The PDK used here is ASAP7 with modified .lib files: the timing, capacitance and power values were changed, while the .lef, .gds and wire RC files are unchanged. All results below are for the modified .lib, and differ from what the original PDK gives.

### config.mk
export PLATFORM = asap7
export DESIGN_NAME = hazard_stall_unit
export DESIGN_NICKNAME = d
export VERILOG_FILES = /design/src/rtl/hazard_stall_unit_pkg.sv /design/src/rtl/hazard_stall_unit_detect.sv /design/src/rtl/hazard_stall_unit.sv
export SDC_FILE = /design/constraint.sdc
export NUM_CORES = 1
export LEC_CHECK = 0
export CAP_MARGIN = 20
export CORE_UTILIZATION = 50
export CORNER = WC
export DETAILED_ROUTE_END_ITERATION = 10
export DONT_BUFFER_PORTS = 1
export GPL_ROUTABILITY_DRIVEN = 0
export PLACE_DENSITY_LB_ADDON = 0.08
export SLEW_MARGIN = 20
export SYNTH_ARGS = -nofsm -noshare
export SYNTH_HDL_FRONTEND = slang
export SYNTH_HIERARCHICAL = 1
export SYNTH_MINIMUM_KEEP_SIZE = 0
export SYNTH_SLANG_ARGS = --single-unit
export WC_NLDM_LIB_FILES = /design/modified/asap7sc7p5t_AO_RVT_SS_nldm_211120.lib /design/modified/asap7sc7p5t_INVBUF_RVT_SS_nldm_220122.lib /design/modified/asap7sc7p5t_OA_RVT_SS_nldm_211120.lib /design/modified/asap7sc7p5t_SIMPLE_RVT_SS_nldm_211120.lib /design/modified/asap7sc7p5t_SEQ_RVT_SS_nldm_220123.lib
### constraint.sdc
# times in ps, capacitances in fF
create_clock -name clk -period 1390 [get_ports clk]
set_clock_uncertainty 5 [all_clocks]
set_input_delay 278 -clock clk [delete_from_list [all_inputs] [get_ports clk]]
set_output_delay 278 -clock clk [all_outputs]
set_load 2 [all_outputs]
### src/rtl/hazard_stall_unit_pkg.sv
// hazard_stall_unit_pkg: shared widths, FSM and stall-demand encodings for the hazard stall unit
package hazard_stall_unit_pkg;
  localparam int DEF_REG_W = 5;
  localparam int DEF_CNT_W = 32;
  localparam int ZERO_REG = 0;
  typedef enum logic {RUN = 1'b0, HOLD = 1'b1} state_t;
  typedef enum logic [1:0] {NEED_NONE = 2'd0, NEED_ONE = 2'd1, NEED_TWO = 2'd2} need_t;
endpackage

### src/rtl/hazard_stall_unit_detect.sv
// hazard_detect: combinational register-match logic producing the stall demand for the ID instruction
module hazard_detect
  import hazard_stall_unit_pkg::*;
#(
  parameter int W = DEF_REG_W
) (
  input  logic [W-1:0] rs_i,
  input  logic [W-1:0] rt_i,
  input  logic         uses_rt_i,
  input  logic         is_branch_i,
  input  logic [W-1:0] ex_rd_i,
  input  logic         ex_mem_read_i,
  input  logic         ex_reg_write_i,
  input  logic [W-1:0] mem_rd_i,
  input  logic         mem_mem_read_i,
  output need_t        need_o
);
  logic m_ex;
  logic m_mem;
  // $zero never creates a dependency; Rt only counts when the ID instruction reads it
  always_comb begin
    m_ex = (ex_rd_i != W'(ZERO_REG)) && ((rs_i == ex_rd_i) || (uses_rt_i && (rt_i == ex_rd_i)));
    m_mem = (mem_rd_i != W'(ZERO_REG)) && ((rs_i == mem_rd_i) || (uses_rt_i && (rt_i == mem_rd_i)));
    need_o = (is_branch_i && ex_mem_read_i && m_ex) ? NEED_TWO :
             (ex_mem_read_i && m_ex) ? NEED_ONE :
             (is_branch_i && ex_reg_write_i && !ex_mem_read_i && m_ex) ? NEED_ONE :
             (is_branch_i && mem_mem_read_i && m_mem) ? NEED_ONE : NEED_NONE;
  end
endmodule

### src/rtl/hazard_stall_unit.sv
// hazard_stall_unit: load-use / ID-branch stall and flush controller with saturating perf counters
module hazard_stall_unit
  import hazard_stall_unit_pkg::*;
#(
  parameter int REG_W = DEF_REG_W,
  parameter int CNT_W = DEF_CNT_W
) (
  input  logic             clk,
  input  logic             rst,
  input  logic [REG_W-1:0] Rs,
  input  logic [REG_W-1:0] Rt,
  input  logic             id_usesRt,
  input  logic             id_isBranch,
  input  logic [REG_W-1:0] id_exRdDest,
  input  logic             id_exMemRead,
  input  logic             id_exRegWrite,
  input  logic [REG_W-1:0] ex_memRdOut,
  input  logic             ex_memMemRead,
  input  logic             branch_taken,
  input  logic             mem_stall,
  output logic             pc_write,
  output logic             if_id_write,
  output logic             id_ex_bubble,
  output logic             if_id_flush,
  output logic [CNT_W-1:0] stall_cnt,
  output logic [CNT_W-1:0] flush_cnt
);
  state_t           state_q, state_d;
  logic [1:0]       rem_q, rem_d;
  logic [CNT_W-1:0] stall_cnt_q, flush_cnt_q;
  need_t            need;
  logic             stall;
  logic             flush;

  hazard_detect #(.W(REG_W)) u_detect (
    .rs_i           (Rs),
    .rt_i           (Rt),
    .uses_rt_i      (id_usesRt),
    .is_branch_i    (id_isBranch),
    .ex_rd_i        (id_exRdDest),
    .ex_mem_read_i  (id_exMemRead),
    .ex_reg_write_i (id_exRegWrite),
    .mem_rd_i       (ex_memRdOut),
    .mem_mem_read_i (ex_memMemRead),
    .need_o         (need)
  );

  // state register; reset aborts any stall in progress
  always_ff @(posedge clk) begin
    if (!rst) begin
      state_q <= RUN;
      rem_q   <= 2'd0;
    end else begin
      state_q <= state_d;
      rem_q   <= rem_d;
    end
  end

  // next state: HOLD ignores the hazard inputs and leaves once its remaining count runs out
  always_comb begin
    state_d = mem_stall ? state_q :
              (state_q == HOLD) ? ((rem_q <= 2'd1) ? RUN : HOLD) :
              (need == NEED_TWO) ? HOLD : RUN;
    rem_d   = mem_stall ? rem_q :
              (state_q == HOLD) ? rem_q - 2'd1 :
              (need == NEED_TWO) ? 2'd1 : rem_q;
  end

  // output decode: reset forces a bubble, a memory freeze silences everything
  always_comb begin
    stall        = (state_q == HOLD) || (need != NEED_NONE);
    flush        = rst && !mem_stall && !stall && branch_taken;
    pc_write     = rst && !mem_stall && !stall;
    if_id_write  = rst && !mem_stall && !stall;
    id_ex_bubble = !rst || (!mem_stall && stall);
    if_id_flush  = flush;
  end

  // saturating performance counters, frozen during a memory freeze
  always_ff @(posedge clk) begin
    if (!rst) begin
      stall_cnt_q <= '0;
      flush_cnt_q <= '0;
    end else if (!mem_stall) begin
      if (stall && !(&stall_cnt_q)) stall_cnt_q <= stall_cnt_q + 1'b1;
      if (flush && !(&flush_cnt_q)) flush_cnt_q <= flush_cnt_q + 1'b1;
    end
  end

  assign stall_cnt = stall_cnt_q;
  assign flush_cnt = flush_cnt_q;
endmodule

### asap7_excerpts/config.mk
# Some lines of asap7/config.mk
# The design's config.mk overrides what is set with ?=.
export DONT_USE_CELLS          = *x1p*_ASAP7* *xp*_ASAP7*
export DONT_USE_CELLS          += SDF* ICG*
export MIN_ROUTING_LAYER       ?= M2
export MIN_CLK_ROUTING_LAYER   ?= M4
export MAX_ROUTING_LAYER       ?= M7
### asap7_excerpts/tech.lef
# Some lines of asap7/lef/asap7_tech_1x_201209.lef
LAYER M1
  TYPE ROUTING ;
  DIRECTION VERTICAL ;
  PITCH 0.036 ;
  WIDTH 0.018 ;
END M1
LAYER M2
  TYPE ROUTING ;
  DIRECTION HORIZONTAL ;
  WIDTH 0.018 ;
  PITCH 0.045 0.036 ;
END M2
LAYER M3
  TYPE ROUTING ;
  DIRECTION VERTICAL ;
  PITCH 0.036 ;
  WIDTH 0.018 ;
END M3
LAYER M4
  TYPE ROUTING ;
  DIRECTION HORIZONTAL ;
  PITCH 0.048 ;
  WIDTH 0.024 ;
END M4
LAYER M5
  TYPE ROUTING ;
  DIRECTION VERTICAL ;
  PITCH 0.048 ;
  WIDTH 0.024 ;
END M5
LAYER M6
  TYPE ROUTING ;
  DIRECTION HORIZONTAL ;
  PITCH 0.064 ;
  WIDTH 0.032 ;
END M6
LAYER M7
  TYPE ROUTING ;
  DIRECTION VERTICAL ;
  PITCH 0.064 ;
  WIDTH 0.032 ;
  TYPE ROUTING ;
  DIRECTION VERTICAL ;
END M7
# Some lines of asap7/lef/asap7sc7p5t_28_R_1x_220121a.lef
SITE asap7sc7p5t
  CLASS CORE ;
  SIZE 0.054 BY 0.270 ;
END asap7sc7p5t
### asap7_excerpts/setRC.tcl
# Some lines of asap7/setRC.tcl
# Resistance in kohm and capacitance in fF, per um of wire. Final timing uses extracted values instead.
set_layer_rc -layer M2 -resistance 4.62311E-02 -capacitance 1.84542E-01
set_layer_rc -layer M3 -resistance 3.63251E-02 -capacitance 1.53955E-01
set_layer_rc -layer M4 -resistance 2.03083E-02 -capacitance 1.89434E-01
set_layer_rc -layer M5 -resistance 1.93005E-02 -capacitance 1.71593E-01
set_layer_rc -layer M6 -resistance 1.18619E-02 -capacitance 1.76146E-01
set_layer_rc -layer M7 -resistance 1.25311E-02 -capacitance 1.47030E-01
set_wire_rc -signal -resistance 3.23151E-02 -capacitance 1.73323E-01
set_wire_rc -clock -resistance 5.13971E-02 -capacitance 1.44549E-01
### asap7_excerpts/modified/cells.lib
/* modified .lib (not the original values) */
/* An excerpt, not the whole library; the values are the modified ones that the flow read. Cells:
   for some kinds of gate, the type with the most instances after synthesis. Some cells of the worst
   setup path after layout are included. Some of that path's arcs have their delay table, with only
   the index points near the path's slews and loads. Where several tables fit an arc's edges, the
   slowest sets its delay; tables that set no delay on this path are left out. The other tables are
   samples, cut to their first index points. All files have the units and conditions of the first.
   Other cells, attributes and tables are omitted. */
/* /design/modified/asap7sc7p5t_AO_RVT_SS_nldm_211120.lib (modified) */
library (asap7sc7p5t_AO_RVT_SS_nldm_211120) {
  delay_model : table_lookup;
  capacitive_load_unit (1,ff);
  leakage_power_unit : "1pW";
  time_unit : "1ps";
  voltage_unit : "1V";
  input_threshold_pct_fall : 50;
  input_threshold_pct_rise : 50;
  nom_voltage : 0.63;
  output_threshold_pct_fall : 50;
  output_threshold_pct_rise : 50;
  slew_lower_threshold_pct_fall : 10;
  slew_lower_threshold_pct_rise : 10;
  slew_upper_threshold_pct_fall : 90;
  slew_upper_threshold_pct_rise : 90;
  lu_table_template (delay_template_7x7_x1) {
    variable_1 : input_net_transition;
    variable_2 : total_output_net_capacitance;
  }
  cell (AO21x1_ASAP7_75t_R) {
    area : 0.08748;
    leakage_power () {
      value : 3446.43;
    }
    pin (Y) {
      direction : output;
      function : "(A1 * A2) + (B)";
    }
    pin (A1) {
      direction : input;
      capacitance : 0.499071;
    }
    pin (A2) {
      direction : input;
      capacitance : 0.512404;
    }
    pin (B) {
      direction : input;
      capacitance : 0.513267;
    }
  }
  cell (AO221x1_ASAP7_75t_R) {
    area : 0.1458;
    pin (Y) {
      direction : output;
      function : "(A1 * A2) + (B1 * B2) + (C)";
      timing () {
        related_pin : "B2";
        timing_sense : positive_unate;
        timing_type : combinational;
        when : "(A1 * !A2 * B1 * !C)";
        cell_fall (delay_template_7x7_x1) {
          index_1 ("5, 10, 20");
          index_2 ("0.72, 1.44");
          values ( \
            "45.4232, 51.391", \
            "46.7555, 52.6819", \
            "49.1832, 55.1719" \
          );
        }
      }
    }
    pin (A1) {
      direction : input;
      capacitance : 0.42404;
    }
    pin (A2) {
      direction : input;
      capacitance : 0.392528;
    }
    pin (B1) {
      direction : input;
      capacitance : 0.469146;
    }
    pin (B2) {
      direction : input;
      capacitance : 0.437529;
    }
    pin (C) {
      direction : input;
      capacitance : 0.434458;
    }
  }
}
/* /design/modified/asap7sc7p5t_INVBUF_RVT_SS_nldm_220122.lib (modified) */
library (asap7sc7p5t_INVBUF_RVT_SS_nldm_211120) {
  lu_table_template (delay_template_7x7_x1) {
    variable_1 : input_net_transition;
    variable_2 : total_output_net_capacitance;
  }
  power_lut_template (power_template_7x7_x1) {
    variable_1 : input_transition_time;
    variable_2 : total_output_net_capacitance;
  }
  cell (BUFx2_ASAP7_75t_R) {
    area : 0.0729;
    leakage_power () {
      value : 4299.85;
    }
    pin (Y) {
      direction : output;
      function : "A";
      timing () {
        related_pin : "A";
        timing_sense : positive_unate;
        timing_type : combinational;
        cell_rise (delay_template_7x7_x1) {
          index_1 ("40, 80");
          index_2 ("5.76, 11.52, 23.04, 46.08");
          values ( \
            "89.9135, 122.288, 186.686, 315.135", \
            "108.127, 140.73, 204.916, 333.354" \
          );
        }
      }
    }
    pin (A) {
      direction : input;
      capacitance : 0.5065;
    }
  }
  cell (INVx1_ASAP7_75t_R) {
    area : 0.04374;
    leakage_power () {
      value : 862.733;
    }
    pin (Y) {
      direction : output;
      function : "!A";
      internal_power () {
        related_pin : "A";
        rise_power (power_template_7x7_x1) {
          index_1 ("5, 10, 20");
          index_2 ("0.72, 1.44, 2.88");
          values ( \
            "0.0632797, 0.0642566, 0.0649511", \
            "0.0614708, 0.0628632, 0.0636818", \
            "0.0593981, 0.0603608, 0.0613866" \
          );
        }
      }
    }
    pin (A) {
      direction : input;
      capacitance : 0.625067;
    }
  }
  cell (INVx2_ASAP7_75t_R) {
    area : 0.05832;
    pin (Y) {
      direction : output;
      function : "!A";
      timing () {
        related_pin : "A";
        timing_sense : negative_unate;
        timing_type : combinational;
        cell_rise (delay_template_7x7_x1) {
          index_1 ("40, 80, 160");
          index_2 ("1.44, 2.88, 5.76");
          values ( \
            "22.5425, 30.7306, 42.6741", \
            "29.78, 41.1239, 57.9418", \
            "38.9812, 54.4204, 77.8264" \
          );
        }
      }
    }
    pin (A) {
      direction : input;
      capacitance : 1.19811;
    }
  }
}
/* /design/modified/asap7sc7p5t_OA_RVT_SS_nldm_211120.lib (modified) */
library (asap7sc7p5t_OA_RVT_SS_nldm_211120) {
  lu_table_template (delay_template_7x7_x1) {
    variable_1 : input_net_transition;
    variable_2 : total_output_net_capacitance;
  }
  cell (OA211x2_ASAP7_75t_R) {
    area : 0.11664;
    leakage_power () {
      value : 4803.7;
    }
    pin (Y) {
      direction : output;
      function : "(A1 * B * C) + (A2 * B * C)";
      timing () {
        related_pin : "B";
        timing_sense : positive_unate;
        timing_type : combinational;
        when : "(A1 * A2 * C)";
        cell_fall (delay_template_7x7_x1) {
          index_1 ("5, 10, 20, 40");
          index_2 ("1.44, 2.88, 5.76");
          values ( \
            "55.3092, 61.8276, 72.0973", \
            "57.0873, 63.6239, 73.8952", \
            "60.4501, 66.9839, 77.2393", \
            "67.8257, 74.3551, 84.66" \
          );
        }
      }
    }
    pin (A1) {
      direction : input;
      capacitance : 0.380115;
    }
    pin (A2) {
      direction : input;
      capacitance : 0.404379;
    }
    pin (B) {
      direction : input;
      capacitance : 0.306551;
    }
    pin (C) {
      direction : input;
      capacitance : 0.315131;
    }
  }
}
/* /design/modified/asap7sc7p5t_SIMPLE_RVT_SS_nldm_211120.lib (modified) */
library (asap7sc7p5t_SIMPLE_RVT_SS_nldm_211120) {
  lu_table_template (delay_template_7x7_x1) {
    variable_1 : input_net_transition;
    variable_2 : total_output_net_capacitance;
  }
  power_lut_template (power_template_7x7_x1) {
    variable_1 : input_transition_time;
    variable_2 : total_output_net_capacitance;
  }
  cell (AND3x1_ASAP7_75t_R) {
    area : 0.08748;
    leakage_power () {
      value : 3151.3;
    }
    pin (Y) {
      direction : output;
      function : "(A * B * C)";
      timing () {
        related_pin : "C";
        timing_sense : positive_unate;
        timing_type : combinational;
        cell_fall (delay_template_7x7_x1) {
          index_1 ("40, 80, 160");
          index_2 ("0.72, 1.44");
          values ( \
            "38.8585, 43.5261", \
            "49.049, 54.0246", \
            "62.4057, 67.7179" \
          );
        }
      }
    }
    pin (A) {
      direction : input;
      capacitance : 0.702295;
    }
    pin (B) {
      direction : input;
      capacitance : 0.65425;
    }
    pin (C) {
      direction : input;
      capacitance : 0.653239;
    }
  }
  cell (NAND2x1_ASAP7_75t_R) {
    area : 0.08748;
    leakage_power () {
      value : 2457.96;
    }
    pin (Y) {
      direction : output;
      function : "(!A) + (!B)";
      timing () {
        related_pin : "A";
        timing_sense : negative_unate;
        timing_type : combinational;
        cell_rise (delay_template_7x7_x1) {
          index_1 ("5, 10");
          index_2 ("0.72, 1.44");
          values ( \
            "17.2097, 22.6666", \
            "19.1, 24.6038" \
          );
        }
      }
    }
    pin (A) {
      direction : input;
      capacitance : 0.841658;
    }
    pin (B) {
      direction : input;
      capacitance : 0.841244;
    }
  }
  cell (NOR2x1_ASAP7_75t_R) {
    area : 0.08748;
    leakage_power () {
      value : 2069.37;
    }
    pin (Y) {
      direction : output;
      function : "(!A * !B)";
      timing () {
        related_pin : "A";
        timing_sense : negative_unate;
        timing_type : combinational;
        cell_rise (delay_template_7x7_x1) {
          index_1 ("5, 10");
          index_2 ("0.72, 1.44");
          values ( \
            "16.4547, 21.9419", \
            "18.3806, 23.9085" \
          );
        }
      }
    }
    pin (A) {
      direction : input;
      capacitance : 0.855587;
    }
    pin (B) {
      direction : input;
      capacitance : 0.869645;
    }
  }
  cell (OR4x1_ASAP7_75t_R) {
    area : 0.10206;
    leakage_power () {
      value : 1373.82;
    }
    pin (Y) {
      direction : output;
      function : "(A) + (B) + (C) + (D)";
      internal_power () {
        related_pin : "D";
        rise_power (power_template_7x7_x1) {
          index_1 ("5, 10");
          index_2 ("0.72, 1.44");
          values ( \
            "0.0454639, 0.0470428", \
            "0.0444433, 0.0459862" \
          );
        }
      }
    }
    pin (A) {
      direction : input;
      capacitance : 0.48197;
    }
    pin (B) {
      direction : input;
      capacitance : 0.443596;
    }
    pin (C) {
      direction : input;
      capacitance : 0.440092;
    }
    pin (D) {
      direction : input;
      capacitance : 0.456703;
    }
  }
  cell (OR5x1_ASAP7_75t_R) {
    area : 0.11664;
    pin (Y) {
      direction : output;
      function : "(A) + (B) + (C) + (D) + (E)";
      timing () {
        related_pin : "D";
        timing_sense : positive_unate;
        timing_type : combinational;
        cell_fall (delay_template_7x7_x1) {
          index_1 ("10, 20, 40");
          index_2 ("2.88, 5.76, 11.52");
          values ( \
            "143.187, 172.307, 222.061", \
            "146.343, 175.418, 225.229", \
            "151.621, 180.714, 230.478" \
          );
        }
      }
    }
    pin (A) {
      direction : input;
      capacitance : 0.42026;
    }
    pin (B) {
      direction : input;
      capacitance : 0.378223;
    }
    pin (C) {
      direction : input;
      capacitance : 0.376879;
    }
    pin (D) {
      direction : input;
      capacitance : 0.377992;
    }
    pin (E) {
      direction : input;
      capacitance : 0.410353;
    }
  }
  cell (XNOR2x2_ASAP7_75t_R) {
    area : 0.16038;
    leakage_power () {
      value : 3837.55;
    }
    pin (Y) {
      direction : output;
      function : "(A * B) + (!A * !B)";
      timing () {
        related_pin : "A";
        timing_sense : positive_unate;
        timing_type : combinational;
        when : "B";
        cell_rise (delay_template_7x7_x1) {
          index_1 ("5, 10");
          index_2 ("1.44, 2.88");
          values ( \
            "34.1595, 40.4636", \
            "35.5771, 41.8835" \
          );
        }
      }
    }
    pin (A) {
      direction : input;
      capacitance : 0.775884;
    }
    pin (B) {
      direction : input;
      capacitance : 0.73856;
    }
  }
}
/* /design/modified/asap7sc7p5t_SEQ_RVT_SS_nldm_220123.lib (modified) */
library (asap7sc7p5t_SEQ_RVT_SS_nldm_220123) {
  lu_table_template (delay_template_7x7) {
    variable_1 : input_net_transition;
    variable_2 : total_output_net_capacitance;
  }
  power_lut_template (passive_power_template_7x1) {
    variable_1 : input_transition_time;
  }
  cell (DFFHQNx1_ASAP7_75t_R) {
    area : 0.2916;
    leakage_power () {
      value : 4313.09;
    }
    pin (QN) {
      direction : output;
      function : "IQN";
      timing () {
        related_pin : "CLK";
        timing_sense : non_unate;
        timing_type : rising_edge;
        cell_rise (delay_template_7x7) {
          index_1 ("5, 10, 20");
          index_2 ("0.72, 1.44");
          values ( \
            "97.1398, 107.914", \
            "99.6877, 110.454", \
            "104.877, 115.637" \
          );
        }
      }
    }
    pin (CLK) {
      direction : input;
      capacitance : 0.401974;
      internal_power () {
        when : "(!D * !QN)";
        fall_power (passive_power_template_7x1) {
          index_1 ("5, 10");
          values ( \
            "0.392633, 0.390803" \
          );
        }
      }
    }
    pin (D) {
      direction : input;
      capacitance : 0.472253;
    }
    ff (IQN,IQNN) {
      clocked_on : "CLK";
      next_state : "!D";
    }
  }
}
The following results are with the modified .lib, not the original.
# After elaboration in Yosys (flattened, before gate mapping)
# Index checks and enable logic that the tools add are counted.
op_classes:
  add_sub_neg: 3
  n_lt_le_gt_ge: 1
  n_eq_ne: 5
  mux: 9
  bitwise_logic: 1
  n_reduce_logical: 37
ops:
  columns: ["operator", "n"]
  rows:
  - ["adder 32 x 1 -> 32 bit (second input constant)", 2]
  - ["AND reduction 32 bit", 2]
  - ["== test 5 bit", 4]
  - ["logical AND 1 bit", 18]
  - ["two-way mux 2 bit", 5]
  - ["nonzero test 5 bit", 2]
  - ["zero test 1 bit", 6]
  - ["AND reduction 2 bit", 3]
  - ["logical OR 1 bit", 4]
  - ["two-way mux 1 bit", 4]
  - ["nonzero test 2 bit", 2]
  - ["== test 2 bit (second input constant)", 1]
  - ["<= comparator 2 x 1 -> 1 bit (second input constant)", 1]
  - ["subtractor 2 x 1 -> 2 bit (second input constant)", 1]
  - ["inverter 1 bit", 1]
totals:
  register_bits: 67
  input_bits: 29
  output_inout_bits: 68

# Longest topological paths before layout
depth:
  depth_word: 16
  depth_mapped: 14

# By module
# Netlist, hierarchy kept.
by_module_without_submodules:
  columns: ["mod", "n_inst", "cells_per_inst", "area_per_inst_um2", "seq_area_each_um2"]
  rows:
  - ["hazard_stall_unit", 1, 507, 60.624, 19.537]
  - ["hazard_detect", 1, 39, 5.190, 0.000]

# Least setup slack after synthesis
# No wires, ideal clock.
synth_timing:
  path_kind: "input to output"
  startpoint: "input port ex_memRdOut[4]"
  endpoint: "output port pc_write"
  arrival_time_ps: 977.0
  required_ps: 1107.0
  path_slack_ps: 130.0
  path_stages: 10
  n_path_buf: 4
  path_cell_list: "OR5x1 > AND3x1 > AO221x1 > OA211x2 > BUFx6f > OR5x1 > BUFx3 > INVx2 > BUFx3 > BUFx2"
synth_between:
  elab_chain_len: 13
  elab_cells_between_ends: 15
  classes_between: "eq/ne: 2; mux: 4; reduce/logical: 9"
synth_lines:
  columns: ["element", "line_no", "source"]
  rows:
  - ["start: declaration", "hazard_stall_unit.sv:17", "input logic [REG_W-1:0] ex_memRdOut,"]
  - ["== test 5 bit", "hazard_stall_unit_detect.sv:23", "m_mem = (mem_rd_i != W'(ZERO_REG)) && ((rs_i == mem_rd_i) || (uses_rt_i && (rt_i == mem_rd_i)));"]
  - ["logical AND 1 bit", "hazard_stall_unit_detect.sv:23", null]
  - ["logical OR 1 bit", "hazard_stall_unit_detect.sv:23", null]
  - ["logical AND 1 bit (*)", "hazard_stall_unit_detect.sv:23", null]
  - ["logical AND 1 bit (*)", "hazard_stall_unit_detect.sv:27", "(is_branch_i && mem_mem_read_i && m_mem) ? NEED_ONE : NEED_NONE;"]
  - ["two-way mux 1 bit (*)", "hazard_stall_unit_detect.sv:27", null]
  - ["two-way mux 2 bit (*)", "hazard_stall_unit_detect.sv:26", "(is_branch_i && ex_reg_write_i && !ex_mem_read_i && m_ex) ? NEED_ONE :"]
  - ["two-way mux 2 bit (*)", "hazard_stall_unit_detect.sv:25", "(ex_mem_read_i && m_ex) ? NEED_ONE :"]
  - ["two-way mux 2 bit (*)", "hazard_stall_unit_detect.sv:24", "need_o = (is_branch_i && ex_mem_read_i && m_ex) ? NEED_TWO :"]
  - ["named net need[0]", "hazard_stall_unit.sv:31", "need_t need;"]
  - ["nonzero test 2 bit (*)", "hazard_stall_unit.sv:71", "stall = (state_q == HOLD) || (need != NEED_NONE);"]
  - ["logical OR 1 bit (*)", "hazard_stall_unit.sv:71", null]
  - ["zero test 1 bit (*)", null, null]
  - ["logical AND 1 bit (*)", null, null]
  - ["end: declaration", "hazard_stall_unit.sv:21", "output logic pc_write,"]
# Mark *: on every way through the listed nets, which the timed path passes. The rest lies on a longest branch.

# Worst setup path in the final report
layout_timing:
  startpoint: "input port ex_memRdOut[4]"
  endpoint: "output port pc_write"
layout_between:
  elab_chain_len: 13
  elab_cells_between_ends: 15
  classes_between: "eq/ne: 2; mux: 4; reduce/logical: 9"
layout_lines:
  columns: ["element", "line_no", "source"]
  rows:
  - ["== test 5 bit", "hazard_stall_unit_detect.sv:23", null]
  - ["logical AND 1 bit", "hazard_stall_unit_detect.sv:23", null]
  - ["logical OR 1 bit", "hazard_stall_unit_detect.sv:23", null]
  - ["logical AND 1 bit (*)", "hazard_stall_unit_detect.sv:23", null]
  - ["logical AND 1 bit (*)", "hazard_stall_unit_detect.sv:27", null]
  - ["two-way mux 1 bit (*)", "hazard_stall_unit_detect.sv:27", null]
  - ["two-way mux 2 bit (*)", "hazard_stall_unit_detect.sv:26", null]
  - ["two-way mux 2 bit (*)", "hazard_stall_unit_detect.sv:25", null]
  - ["two-way mux 2 bit (*)", "hazard_stall_unit_detect.sv:24", null]
  - ["named net need[0]", "hazard_stall_unit.sv:31", null]
  - ["nonzero test 2 bit (*)", "hazard_stall_unit.sv:71", null]
  - ["logical OR 1 bit (*)", "hazard_stall_unit.sv:71", null]
  - ["zero test 1 bit (*)", "hazard_stall_unit.sv:73", "pc_write = rst && !mem_stall && !stall;"]
  - ["logical AND 1 bit (*)", "hazard_stall_unit.sv:73", null]
# Marks and branches as above.

# The excerpt's cells in the synthesized netlist
synth_cells_by_type:
  columns: ["cell_type", "n", "area_um2"]
  rows:
  - ["INVx1", 81, 3.543]
  - ["DFFHQNx1", 67, 19.537]
  - ["OR4x1", 37, 3.776]
  - ["BUFx2", 36, 2.624]
  - ["AND3x1", 34, 2.974]
  - ["AO21x1", 28, 2.449]
  - ["OA211x2", 22, 2.566]
  - ["XNOR2x2", 21, 3.368]
  - ["OR5x1", 17, 1.983]
  - ["NOR2x1", 17, 1.487]
  - ["NAND2x1", 13, 1.137]
  - ["AO221x1", 1, 0.146]
  - ["INVx2", 1, 0.058]
  - ["types not in the excerpt (17)", 171, 20.164]
  - ["all cells", 546, 65.814]

# Cell delays on the worst setup path of the routed design
# Extracted parasitics: loads include the wires, and delays are computed at the effective capacitance, not at the whole load.
layout_launch:
  path_kind: "input to output"
  port_arrival_ps: 278.0
layout_path_arcs:
  columns: ["cell_type", "arc", "edge_in_out", "wire_delay_in_ps", "in_slew_ps", "load_fF", "cell_delay_ps", "t_out_ps"]
  rows:
  - ["OR5x1", "E->Y", "fall->fall", 0.2, 0.6, 0.85, 114.1, 392.3]
  - ["AND3x1", "C->Y", "fall->fall", 0.1, 43.5, 1.16, 42.6, 435.0]
  - ["AO221x1", "B2->Y", "fall->fall", 0.1, 20.0, 0.36, 46.2, 481.3]
  - ["OA211x2", "B->Y", "fall->fall", 0.0, 16.5, 2.54, 64.2, 545.5]
  - ["OR5x1", "D->Y", "fall->fall", 0.2, 31.5, 5.08, 171.2, 716.8]
  - ["INVx2", "A->Y", "fall->rise", 0.7, 118.5, 1.51, 34.9, 752.4]
  - ["BUFx2", "A->Y", "rise->rise", 0.1, 44.5, 15.00, 142.6, 895.1]
layout_path_end:
  arrival_time_ps: 898.5
  required_ps: 1107.0
  path_slack_ps: 208.5

The following results are with the modified .lib, not the original.
==> results.yml <==
clocking:
  htreeDepth: 3
  insertion_delay_ps: 173
  clk_path_buf_depth: 2
  clk_pin_slew_ps: 60
  cts_tree: "built"
  postCtsSetupBuffers: 0
  root_buffer: "BUFx4"
  post_cts_resized: 0
  cts_made_buffers: 9
  cts.sinks: 67
  holdBufCountCts: 0
synth:
  synth_area_leader_cell: "DFFHQNx1"
  netlist_instances: 546
  synth_top_area_frac: 0.2969
  syn_area_um2: 65.81
  ys_seq_elements: 67
  seq_area_frac_synth: 0.2969
  syn_nets: 575
  ys_top_cells_by_area: "DFFHQNx1, OR4x1, INVx1"
  ys_types: 30
  yosysWarnings: 33
  syn_area_per_cell_um2: 0.1205
routing:
  via_per_inst: 8.061
  drtAntennaViolNets: 0
  detail_route.wl_per_cell_um: 2.417
  remaining_drc_errors: 0
  vias: 4893
  drt_iter0_drc: 96
  wl_mm: 1.467
  firstDrtPassIters: 4
timing:
  worst_slack_ps: 208.5
  period_needed_ps: 1181
  setup_violations: 0
  tightestPinTransition_ps: 207.3
  rsz0062_at_grt: "no"
  max_clock_freq_mhz: 846.4
  slew_violations: 0
  relSlewSlack: 0.3521
  hold_viol: 0
  post-route-period-util: 0.8500
  tns_ps: 0
placement:
  port_buffers: 0
  dp_hpwl_mm: 1.081
  place_ws_ps: 191.8
worst_setup_path:
  r2r_cells: 7
  cp.required_ps: 1107
  path_class: "input port to output port"
  cp-end-kind: "output port"
  critPathLaunchType: "input port"
  cp_max_fo: 14
  arrival_ps: 898
power:
  power_density_nw_per_um2: 1121
  power.leakage_nw: 1371
  ir_drop_mv: 0.4030
finish:
  area_delta_synth_final_pct: 1.950
  drive_gt1_frac: 0.2409
  antennaDiodeCount: 0
  nets: 547
global_routing:
  grt_max_degree: 62
  grt_pass1_vias: 4610
  grt.total_usage: 0.09854
  overflow: 0
  grt_pass1_wl_mm: 2.276
floorplan:
  fp.dieH_um: 13.47
  io_pins: 97
  die-area_um2: 181.5
  dieWidth_um: 13.47
  core-area_um2: 129.2
  rows: 42
  initial_core_util: 0.5094
hold_path:
  hp-class: "input port to flip-flop"
  min_delay_path_depth: 1
status:
  status: "finished, final reports clean"
flow_run:
  cap_violations: 0
cells in the mapped netlist, drive strengths merged:
library cell  count
AO31              9
OR5              17
BUF              48
OA31              4
XNOR2            21
OR2              17
INV              82
OA211            22
AOI211            7
NOR2             17
AOI21             6
AND5             13
NOR3             11
AND3             34
AOI221            2
OAI22             1
NAND2            13
AO21             28
DFFHQN           67
AND4             17
AO221             1
OR4              37
OR3              32
AND2             16
OAI21            11
OA21             11
NAND3             2
power breakdown:
part / internal (W) / total (W) / switching (W)
clock: 0.0000151 / 0.0000309 / 0.0000157
sequential: 0.0000389 / 0.0000392 / 0.0000000837
combinational: 0.00000190 / 0.00000504 / 0.00000208
total: 0.0000559 / 0.0000752 / 0.0000179
critical path: stages:
cell and delay, ps:
OR5x1 114, AND3x1 43, AO221x1 46, OA211x2 64
OR5x1 171, INVx2 35, BUFx2 143
metrics by stage:
stage	utilization	cells	hold slack [ps]	cell area, µm²	power, W
after floorplan	-	546	100.6	65.81	0.00004663
after global placement	0.5010	587	110.6	64.74	0.00004592
after detailed placement	0.5026	589	112.5	64.94	0.00004596
after CTS	0.5179	605	74.33	66.92	0.00007557
after global routing	0.5193	607	67.81	67.10	0.00007735
final	0.5193	607	82.67	67.10	0.00007519
placed cells by master (no fill, tap or decap), types with 13 or more instances in the layout:
cell type and instances:
AND2x2 16, AND3x1 34, AND4x1 17, AND5x1 13
AO21x1 28, DFFHQNx1 67, INVx1 81, NAND2x1 13
NOR2x1 17, OA211x2 22, OR2x2 17, OR3x1 32
OR4x1 37, OR5x1 17, XNOR2x2 21
final timing paths:
kind / from / slack [ps] / endpoint
max reg2reg: stall_cnt[11]$_SDFFE_PN0P_ / 531 / stall_cnt[17]$_SDFFE_PN0P_
max: ex_memRdOut[4] / 209 / pc_write
min reg2reg: stall_cnt[2]$_SDFFE_PN0P_ / 111 / stall_cnt[2]$_SDFFE_PN0P_
min: rst / 83 / stall_cnt[11]$_SDFFE_PN0P_
final cells by class:
cell class	count	area, µm²
Inverter	82	3.601
Tap cell	84	2.449
Timing Repair Buffer	9	0.7582
Sequential cell	67	19.54
Fill cell	709	62.11
Multi-Input combinational cell	349	38.77
Clock inverter	2	0.1166
Clock buffer	14	1.866
state kept, by name, indices dropped and copies added, names as in the netlist:
name and count:
stall_cnt 32, flush_cnt 32, state_q 1, rem_q 2
logic make-up (layout without fill, tap and decap cells):
| family | count (synthesis) | after routing | share of synthesized area |
|---|---|---|---|
| compound gates | 102 | 102 | 0.1978 |
| buf+inv | 130 | 107 | 0.1141 |
| simple gates | 226 | 226 | 0.3401 |
| xor+xnor | 21 | 21 | 0.05117 |
| flops | 67 | 67 | 0.2969 |
per-layer routing:
metal | up-vias | GRT usage | wire length [µm]
M1 | 1883 | - | -
M2 | 2617 | 0.2072 | 531
M3 | 325 | 0.1997 | 696
M4 | 68 | 0.04372 | 169
M5 | 0 | 0.03093 | 69
M6 | 0 | 0 | 0
M7 | - | 0 | 0
(Power assumes the default switching activity.)
